===== config.mk =====
export PLATFORM = ihp-sg13g2
export DESIGN_NAME = load_store_unit
export DESIGN_NICKNAME = d
export VERILOG_FILES = /design/src/rtl/load_store_unit.sv
export SDC_FILE = /design/constraint.sdc
export NUM_CORES = 1
export LEC_CHECK = 0
export BUFFER_PORTS_ARGS = -buffer_cell sg13g2_buf_2
export CAP_MARGIN = 30
export CORE_MARGIN = 17
export CORE_UTILIZATION = 51
export DETAILED_ROUTE_END_ITERATION = 12
export PLACE_DENSITY = 0.79
export SLEW_MARGIN = 20
export SYNTH_ARGS = -nofsm -noshare
export SYNTH_HDL_FRONTEND = slang
export SYNTH_SLANG_ARGS = --single-unit

===== constraint.sdc =====
create_clock -name clk -period 1.25 [get_ports clk]
set_input_delay 0.25 -clock clk [delete_from_list [all_inputs] [get_ports clk]]
set_output_delay 0.25 -clock clk [all_outputs]
set_load 0.02 [all_outputs]

===== src/rtl/load_store_unit.sv =====
// Load/store unit: aligns byte lanes, drives a req/ack data-memory port, extends load data.
// Define LSU_MISALIGNED_EN to perform misaligned (and word-crossing) accesses in hardware.
module load_store_unit #(
    parameter int unsigned DWIDTH = 32
) (
    input  logic              clk,
    input  logic              rst,
    input  logic              req_valid,
    output logic              req_ready,
    input  logic              req_we,
    input  logic [2:0]        req_funct3,
    input  logic [DWIDTH-1:0] req_addr,
    input  logic [DWIDTH-1:0] req_wdata,
    output logic              rsp_valid,
    output logic [DWIDTH-1:0] rsp_rdata,
    output logic              rsp_err,
    output logic              mem_req,
    output logic              mem_we,
    output logic [DWIDTH-1:0] mem_addr,
    output logic [3:0]        mem_wstrb,
    output logic [DWIDTH-1:0] mem_wdata,
    input  logic              mem_ack,
    input  logic [DWIDTH-1:0] mem_rdata
);

    typedef enum logic [1:0] {StIdle, StAcc0, StAcc1, StResp} state_e;

    state_e      state_q, state_d;
    logic        req_ready_q, req_ready_d;
    logic        we_q, we_d;
    logic [2:0]  funct3_q, funct3_d;
    logic [31:0] addr_q, addr_d;
    logic [31:0] wdata_q, wdata_d;
    logic [31:0] rdata0_q, rdata0_d;
    logic [31:0] rsp_rdata_q, rsp_rdata_d;
    logic        rsp_err_q, rsp_err_d;
    logic        cross_q, cross_d;

    logic        req_illegal, misal_err, req_cross;
    logic [2:0]  req_size;
    logic [3:0]  req_end;
    logic [4:0]  shamt;
    logic [7:0]  mask8, strb8;
    logic [63:0] wdata64;
    logic [31:0] ld_lo, ld_hi, ld_word, ld_ext;
    logic [31:0] word_addr;

    // Decode of the incoming request, only consumed when it is accepted in StIdle.
    always_comb begin
        req_illegal = req_we ? (req_funct3[2] || req_funct3[1:0] == 2'b11)
                             : (req_funct3[1:0] == 2'b11 || req_funct3[2:1] == 2'b11);
        case (req_funct3[1:0])
            2'b00:   req_size = 3'd1;
            2'b01:   req_size = 3'd2;
            default: req_size = 3'd4;
        endcase
        req_end   = {2'b00, req_addr[1:0]} + {1'b0, req_size};
        req_cross = req_end > 4'd4;
`ifdef LSU_MISALIGNED_EN
        misal_err = 1'b0;
`else
        case (req_funct3[1:0])
            2'b00:   misal_err = 1'b0;
            2'b01:   misal_err = req_addr[0];
            default: misal_err = |req_addr[1:0];
        endcase
`endif
    end

    // Lane alignment from the latched request.
    always_comb begin
        shamt = {addr_q[1:0], 3'b000};
        case (funct3_q[1:0])
            2'b00:   mask8 = 8'h01;
            2'b01:   mask8 = 8'h03;
            default: mask8 = 8'h0F;
        endcase
        strb8   = mask8 << addr_q[1:0];
        wdata64 = {32'h0, wdata_q} << shamt;

        // Single-word loads see a zero upper word; crossing loads pair with the first word.
        ld_lo   = (state_q == StAcc1) ? rdata0_q : mem_rdata;
        ld_hi   = (state_q == StAcc1) ? mem_rdata : 32'h0;
        ld_word = 32'({ld_hi, ld_lo} >> shamt);
        case (funct3_q)
            3'b000:  ld_ext = {{24{ld_word[7]}}, ld_word[7:0]};
            3'b001:  ld_ext = {{16{ld_word[15]}}, ld_word[15:0]};
            3'b100:  ld_ext = {24'h0, ld_word[7:0]};
            3'b101:  ld_ext = {16'h0, ld_word[15:0]};
            default: ld_ext = ld_word;
        endcase
    end

    always_comb begin
        state_d     = state_q;
        we_d        = we_q;
        funct3_d    = funct3_q;
        addr_d      = addr_q;
        wdata_d     = wdata_q;
        rdata0_d    = rdata0_q;
        rsp_rdata_d = rsp_rdata_q;
        rsp_err_d   = rsp_err_q;
        cross_d     = cross_q;

        case (state_q)
            StIdle: begin
                if (req_valid) begin
                    we_d        = req_we;
                    funct3_d    = req_funct3;
                    addr_d      = req_addr;
                    wdata_d     = req_wdata;
                    cross_d     = req_cross;
                    rsp_rdata_d = 32'h0;
                    if (req_illegal || misal_err) begin
                        rsp_err_d = 1'b1;
                        state_d   = StResp;
                    end else begin
                        rsp_err_d = 1'b0;
                        state_d   = StAcc0;
                    end
                end
            end
            StAcc0: begin
                if (mem_ack) begin
                    if (cross_q) begin
                        rdata0_d = mem_rdata;
                        state_d  = StAcc1;
                    end else begin
                        rsp_rdata_d = we_q ? 32'h0 : ld_ext;
                        state_d     = StResp;
                    end
                end
            end
            StAcc1: begin
                if (mem_ack) begin
                    rsp_rdata_d = we_q ? 32'h0 : ld_ext;
                    state_d     = StResp;
                end
            end
            default: begin
                rsp_rdata_d = 32'h0;
                rsp_err_d   = 1'b0;
                state_d     = StIdle;
            end
        endcase

        req_ready_d = (state_d == StIdle);
    end

    always_comb begin
        word_addr = {addr_q[31:2], 2'b00};
        mem_req   = (state_q == StAcc0) || (state_q == StAcc1);
        mem_we    = mem_req && we_q;
        mem_addr  = 32'h0;
        mem_wstrb = 4'h0;
        mem_wdata = 32'h0;
        if (state_q == StAcc0) begin
            mem_addr  = word_addr;
            mem_wstrb = we_q ? strb8[3:0] : 4'h0;
            mem_wdata = we_q ? wdata64[31:0] : 32'h0;
        end else if (state_q == StAcc1) begin
            mem_addr  = word_addr + 32'd4;
            mem_wstrb = we_q ? strb8[7:4] : 4'h0;
            mem_wdata = we_q ? wdata64[63:32] : 32'h0;
        end
        rsp_valid = (state_q == StResp);
        rsp_err   = rsp_err_q;
        rsp_rdata = rsp_rdata_q;
        req_ready = req_ready_q;
    end

    always_ff @(posedge clk) begin
        if (rst) begin
            state_q     <= StIdle;
            req_ready_q <= 1'b0;
            we_q        <= 1'b0;
            funct3_q    <= 3'h0;
            addr_q      <= 32'h0;
            wdata_q     <= 32'h0;
            rdata0_q    <= 32'h0;
            rsp_rdata_q <= 32'h0;
            rsp_err_q   <= 1'b0;
            cross_q     <= 1'b0;
        end else begin
            state_q     <= state_d;
            req_ready_q <= req_ready_d;
            we_q        <= we_d;
            funct3_q    <= funct3_d;
            addr_q      <= addr_d;
            wdata_q     <= wdata_d;
            rdata0_q    <= rdata0_d;
            rsp_rdata_q <= rsp_rdata_d;
            rsp_err_q   <= rsp_err_d;
            cross_q     <= cross_d;
        end
    end

endmodule


* Word-level counts from Yosys, hierarchy flattened
Cells that the tools add are included.
Operators by class: add/sub/neg operators 2, order comparisons 1, equality and inequality tests 14, shifts and indexed selects 3, muxes and demuxes 32, bitwise logic cells 1, reductions and logical operators 16
Operators with widths (count):
- two-way mux 32 bit | 13
- case mux 32 bit (4 select lines) | 1
- case mux 32 bit (3 select lines) | 1
- << shifter 32 x 5 -> 64 bit | 1
- right shift 64 x 5 -> 32 bit | 1
- adder 32 x 3 -> 32 bit (second input constant) | 1
- two-way mux 4 bit | 4
- == test 2 bit (second input constant) | 4
- logical NOT 2 bit | 4
- two-way mux 2 bit | 4
- != test 2 bit (second input constant) | 4
- case mux 4 bit (2 select lines) | 1
- << shifter 8 x 2 -> 8 bit | 1
- == test 2 x 1 -> 1 bit (second input constant) | 3
- == test 3 bit (second input constant) | 2
- case mux 2 bit (3 select lines) | 1
- case mux 3 bit (2 select lines) | 1
- adder 2 x 3 -> 4 bit | 1
- > comparator 4 x 3 -> 1 bit (second input constant) | 1
- logical OR 1 bit | 4
- two-way mux 1 bit | 4
- case mux 1 bit (2 select lines) | 2
- AND reduction 2 bit | 2
- AND reduction 4 bit | 1
- 6 further kinds | 7
Word-level totals: flip-flop bits (word level) 137, input bits 104, output and inout bits 105, logic and storage cells 79

* Depth between registers and ports, before layout
Gate-level depths: netlist (run 1).
depth after elaboration 8, gate-level depth with buffers 10, gate-level depth less buffers 5

* Worst setup path after synthesis (run 1)
No wires, ideal clock.
path kind register to output, start register addr_q[4], end output mem_addr[20], data arrival time 1.148 ns, required time 1.000 ns, setup slack -0.148 ns, cell stages (with the launch flop) 9, path buffers 3, cell sequence dfrbpq_1 > buf_2 > and4_1 > buf_2 > and4_1 > buf_2 > nand4_1 > xor2_1 > nor2_1
Between the ends: longest elaborated chain between the ends 3
Ends and longest elaborated chain:
- start, declared | line 32 | logic [31:0] addr_q, addr_d;
- start signal, assigned | line 189 | addr_q <= addr_d;
- adder 32 x 3 -> 32 bit | line 162 | mem_addr = word_addr + 32'd4;
- two-way mux 32 bit | line 161 | end else if (state_q == StAcc1) begin
- two-way mux 32 bit | line 157 | if (state_q == StAcc0) begin
- end, declared | line 19 | output logic [DWIDTH-1:0] mem_addr,
No other way between the ends.

* Final worst setup path (run 1)
start register addr_q[19], end output mem_addr[30]
Same word-level chain as after synthesis.

==> results.json, run 1 <==
{
  "drc": 0,
  "clk_path_buf_depth": 3,
  "utilization_pct": 79.4,
  "tightest_slew_ns": 0.276,
  "nWellTaps": 0,
  "syn_area_mm2": 0.0163,
  "critPathMaxFanout": 4,
  "pwr-share-seq_pct": 44.4,
  "drive_above_1_share_pct": 34.4,
  "cp-start-kind": "register",
  "synth_cell_types": 35,
  "ir_worst_vdd_mv": 32.8,
  "synthMostInstantiatedCell": "nand2_1",
  "grt_pass1_vias": 9995,
  "combinationalPowerShare_pct": 17.2,
  "min_period_over_period_pct": 148,
  "cts_tree": "built",
  "vias": 10600,
  "synth_top_area_cell": "dfrbpq_1",
  "yosys_warnings": 1,
  "fin_ws_ns": -0.604,
  "synthFlopType": "dfrbpq_1",
  "worstSetupEndpointType": "primary output",
  "ios": 209,
  "root_buffer": "buf_8",
  "max_stage_delay_ns": 0.24,
  "fin_crit_ns": 1.85,
  "cts.htree.levels": 5,
  "drt-vias-per-instance": 6.21,
  "cp.arrival_ns": 1.60,
  "syn_to_final_growth_pct": 50.7,
  "grt_pass1_wl_um": 70700,
  "violations": "max-fanout violations, negative setup slack",
  "hold_path_class": "in2reg",
  "grt_usage_pct": 13.5,
  "switching_power_mw": 3.15,
  "drv_slew": 0,
  "crit_family": "simple AND/OR/NAND/NOR gates",
  "initial_core_util_pct": 52.7,
  "p_sw_share_pct": 21.8,
  "dp.cells": 1600,
  "worst_path_most_repeated_cell": "nand4_1",
  "fillers": 1157,
  "placed_cell_area_mm2": 0.0206,
  "internal_power_mw": 11.3,
  "drv_cap": 0,
  "leakagePower_nw": 647,
  "path_cells": "nand4_1, nor4_2, buf_1, nand4_1, xor2_1, nor2_2, buf_8",
  "power.total_mw": 14.5,
  "drtIter0Drc": 992,
  "port_buffers": 206,
  "syn_inst": 1152,
  "yosysTopAreaCellShare_pct": 41.2,
  "cts.sinks": 137,
  "max_freq_mhz": 539,
  "rsz0062_at_grt": "yes",
  "ys_seq_elements": 137,
  "grt_remaining_overflow": 0,
  "synth_seq_area_share_pct": 41.2,
  "dieArea_mm2": 0.0453,
  "grt_max_degree": 17,
  "clk_pin_slew_worst_paths_ns": 0.02,
  "status": "finished, violations left",
  "drv_fanout": 1,
  "post-place-ws_ns": -0.258,
  "crit_type": "reg2out",
  "synth_common_cells": "nand2_1 (298), dfrbpq_1 (137), a21oi_1 (118)",
  "crit_path_top_delay_cell": "nor4_2",
  "relSlewSlack_pct": 89.0,
  "power_frac_clock_pct": 38.4,
  "power_density_mw_per_mm2": 589,
  "fin_cells": 1703,
  "final_hold_viol_count": 0,
  "cts-buffers-inserted": 49,
  "place_congestion": 0.594,
  "hpwl_um": 34900,
  "antenna_left": 0,
  "first_pass_iters": 5,
  "antenna_found_initial": 0,
  "die_w_um": 213,
  "final-setup-viol-count": 139,
  "die_h_um": 213,
  "skew_ns": 0.00619,
  "row_count": 46,
  "fin_nets": 1800,
  "cp.buffers_inverters": 2,
  "diodes": 0,
  "core_mm2": 0.0310,
  "synthTopCellsByArea": "dfrbpq_1 (41%), nand2_1 (13%), mux2_1 (6.7%), a21oi_1 (6.6%), nand3_1 (4.2%)",
  "clk_latency_ns": 0.37,
  "cp.required_ns": 1.00,
  "syn-mean-instance-area_um2": 14.2,
  "totalWireLength_um": 50600,
  "final_area_mm2": 0.0246,
  "wire_per_inst_um": 29.7
}
[metrics by stage]
stage,hold WS (ns),setup TNS [ns]
5_1_grt,0.0267,-55.72
2_1_floorplan,0.278,-0.746
6_report,0.0531,-45.56
3_3_place_gp,0.272,-2.44
3_5_place_dp,0.282,-6.34
4_1_cts,0.0293,-30.35
[layer usage]
metal | vias to the layer above | wire, um | GRT usage (%)
Metal1 | 4978 | - | -
Metal5 | - | 44 | 0
Metal3 | 633 | 20500 | 20.0
Metal2 | 4950 | 25200 | 34.6
Metal4 | 15 | 4870 | 1.19
[cells by family (layout without fill, tap and decap cells)]
group                  count (synthesis)  count (layout)  share of synthesized area [%]
AND/OR/NAND/NOR                      558             558                           27.7
buffers and inverters                141             555                           6.91
XOR/XNOR                              27              27                           2.40
multiplexers                          68              68                           8.55
flip-flops                           137             137                           41.2
other                                  2             139                         0.0890
AO/OA/AOI/OAI                        219             219                           13.2
[flip-flops by register name, indices dropped and copies added, names as in the netlist]
name,flops
addr_q,32
rdata0_q,32
rsp_rdata,32
wdata_q,32
funct3_q,3
state_q,2
cross_q,1
req_ready,1
rsp_err,1
we_q,1
[tightest hold or removal path: cells and delay by family]
kind	cells	cell delay [ns]
simple gates	1	0.03
buf+inv	1	0.06
compound gates	1	0.05
[timing repair]
item / CTS / global route
gates cloned: 0 / 0
pin swaps: 88 / 57
setup buffers: 32 / 23
hold buffers: 0 / 0
setup endpoints to repair: 135 / 165
resized for setup: 224 / 92
hold endpoints to repair: 0 / 0
[cells in the final DEF, fill, tap and decap left out, types with 50 or more instances in the layout]
| cell | count |
|---|---|
| nand2_1 | 243 |
| nand2_2 | 55 |
| buf_2 | 221 |
| nand3_1 | 75 |
| a21oi_1 | 73 |
| tiehi | 137 |
| a22oi_1 | 50 |
| buf_1 | 128 |
| buf_8 | 121 |
| mux2_1 | 60 |
| dfrbpq_1 | 132 |
[cell type report]
| class | instances | area (um2) | share of cell area, % |
|---|---|---|---|
| repair buffers | 465 | 5850 | 23.8 |
| flip-flops and latches | 137 | 6720 | 27.4 |
| clock inverters | 9 | 49.0 | 0.199 |
| clock buffers | 49 | 1500 | 6.12 |
| tie cells | 139 | 1010 | 4.11 |
| multi-input cells | 872 | 9220 | 37.5 |
| inverters | 32 | 221 | 0.901 |
[worst paths after layout]
| kind | to | slack [ns] | cells after the start | startpoint |
|---|---|---|---|---|
| setup / recovery | mem_addr[30] | -0.60 | 7 | addr_q[19] |
| hold / removal | wdata_q[15] | 0.05 | 3 | req_wdata[15] |
| setup reg to reg | rsp_rdata[1] | -0.41 | 14 | state_q[0] |
| hold reg to reg | rsp_rdata[3] | 0.29 | 2 | rsp_rdata[3] |
[power groups by stage]
| stage | combinational, mW | clock (mW) | sequential, mW |
|---|---|---|---|
| after floorplan | 1.09 | 0 | 6.45 |
| after global placement | 1.85 | 0 | 6.44 |
| after detailed placement | 1.89 | 0 | 6.45 |
| after CTS | 2.20 | 5.55 | 6.41 |
| after global routing | 2.63 | 5.79 | 6.44 |
| final | 2.48 | 5.55 | 6.42 |
(Power assumes the default switching activity.)
==> run 2, diff against run 1 <==
--- a/config.mk
+++ b/config.mk
@@ -11,6 +11,7 @@
 export CORE_UTILIZATION = 51
 export DETAILED_ROUTE_END_ITERATION = 12
 export PLACE_DENSITY = 0.79
+export SKIP_CTS_REPAIR_TIMING = 1
 export SLEW_MARGIN = 20
 export SYNTH_ARGS = -nofsm -noshare
 export SYNTH_HDL_FRONTEND = slang
==> run 2 against run 1 <==
Effect of this change:
- the run still ends with max-fanout violations, negative setup slack unresolved
- register-to-register slack improved by 0.20 ns
- final cell count fell by 0.12%
- clock power barely moved
- worst setup slack barely moved
- fmax barely moved
- global-route usage fell by 0.97 points
- die area did not move
- critical path type unchanged
- critical endpoint is now mem_addr[25]
- largest power group unchanged
==> results.json, run 2 (same netlist as run 1, synthesis figures left out) <==
{
  "status": "finished, violations left",
  "violations": "max-fanout violations, negative setup slack",
  "row_count": 46,
  "hpwl_um": 34900,
  "antenna_left": 0,
  "max_stage_delay_ns": 0.19,
  "core_mm2": 0.0310,
  "dp.cells": 1600,
  "cp.arrival_ns": 1.60,
  "power_density_mw_per_mm2": 589,
  "cts_tree": "built",
  "crit_type": "reg2out",
  "dieArea_mm2": 0.0453,
  "syn_to_final_growth_pct": 49.9,
  "worst_path_most_repeated_cell": "buf_8",
  "fin_ws_ns": -0.604,
  "layout_commonest_cell": "nand2_1",
  "cts-buffers-inserted": 49,
  "skew_ns": 0.00955,
  "fin_cells": 1701,
  "fin_crit_ns": 1.85,
  "power.total_mw": 14.4,
  "drv_fanout": 1,
  "drv_cap": 0,
  "clk_path_buf_depth": 3,
  "hold_path_class": "in2reg",
  "drc": 0,
  "place_congestion": 0.594,
  "worstSetupEndpointType": "primary output",
  "first_pass_iters": 5,
  "leakagePower_nw": 647,
  "cp.required_ns": 1.00,
  "grt_pass1_wl_um": 66000,
  "grt_pass1_vias": 9612,
  "cp.buffers_inverters": 3,
  "final_hold_viol_count": 0,
  "port_buffers": 206,
  "final_area_mm2": 0.0244,
  "max_freq_mhz": 539,
  "rsz0062_at_grt": "yes",
  "ios": 209,
  "totalWireLength_um": 48500,
  "tightest_slew_ns": 0.275,
  "root_buffer": "buf_8",
  "die_w_um": 213,
  "diodes": 0,
  "grt_usage_pct": 12.6,
  "drt-vias-per-instance": 6.14,
  "min_period_over_period_pct": 148,
  "crit_path_top_delay_cell": "or4_1",
  "ir_worst_vdd_mv": 21.3,
  "relSlewSlack_pct": 89.0,
  "wire_per_inst_um": 28.5,
  "path_cells": "nand3_1, buf_1, or4_1, buf_8, nor4_2, xnor2_1, nor2_2, buf_8",
  "final_cell_mix": "nand2_1 (237), buf_2 (217), tiehi (137)",
  "fin_nets": 1798,
  "clk_latency_ns": 0.37,
  "cts.sinks": 137,
  "nWellTaps": 0,
  "utilization_pct": 79.0,
  "drtIter0Drc": 812,
  "cp-start-kind": "register",
  "grt_remaining_overflow": 0,
  "final-setup-viol-count": 114,
  "vias": 10400,
  "fin_tns_setup_ns": -31.47,
  "clk_pin_slew_worst_paths_ns": 0.03,
  "critPathMaxFanout": 7,
  "drive_above_1_share_pct": 33.5,
  "placed_cell_area_mm2": 0.0206,
  "die_h_um": 213,
  "fillers": 1195,
  "initial_core_util_pct": 52.7,
  "cts.htree.levels": 5,
  "crit_family": "simple AND/OR/NAND/NOR gates",
  "grt_max_degree": 17,
  "antenna_found_initial": 0,
  "drv_slew": 0
}
==> run 2: cell count changes in the layout (fill, tap and decap cells not counted), sizes merged <==
cell  change
buf       -2
==> run 2: per-layer routing <==
layer | track usage [%] | part of all wire [%] | wire length (um)
Metal3 | 19.1 | 41 | 19900
Metal2 | 31.6 | 50 | 24400
Metal4 | 1.00 | 8.6 | 4180
Metal5 | 0 | 0.11 | 52
==> run 2: through the flow <==
stage / setup WS [ns] / hold slack (ns)
after floorplan: -0.0753 / 0.278
after global placement: -0.107 / 0.272
after detailed placement: -0.258 / 0.282
after CTS: -0.542 / 0.0293
after global routing: -0.726 / 0.0273
final: -0.604 / 0.0517
==> run 2: area by class of cell <==
cell class / instances / area [um2] / area share (%)
clock buffers: 49 / 1500 / 6.15
clock inverters: 9 / 49.0 / 0.200
inverters: 32 / 216 / 0.883
multi-input cells: 872 / 9180 / 37.6
flip-flops and latches: 137 / 6720 / 27.5
tie cells: 139 / 1010 / 4.13
repair buffers: 463 / 5770 / 23.6
==> run 2: power breakdown <==
group / switching [mW] / internal (mW) / total, mW
logic: 1.24 / 1.20 / 2.43
clock network: 1.74 / 3.81 / 5.56
registers: 0.142 / 6.28 / 6.42
==> run 2: final timing paths <==
path                       from       endpoint  slack [ns]  cells after the start
setup / recovery     addr_q[12]   mem_addr[25]       -0.60                      8
hold / removal    req_wdata[16]    wdata_q[16]        0.05                      3
setup reg to reg     state_q[0]  rsp_rdata[24]       -0.21                     10
hold reg to reg    rsp_rdata[3]   rsp_rdata[3]        0.29                      2
==> run 2: tightest hold or removal path, cell delays in order <==
cell     delay (ns)
buf_2          0.06
nand2_2        0.03
a21oi_1        0.05
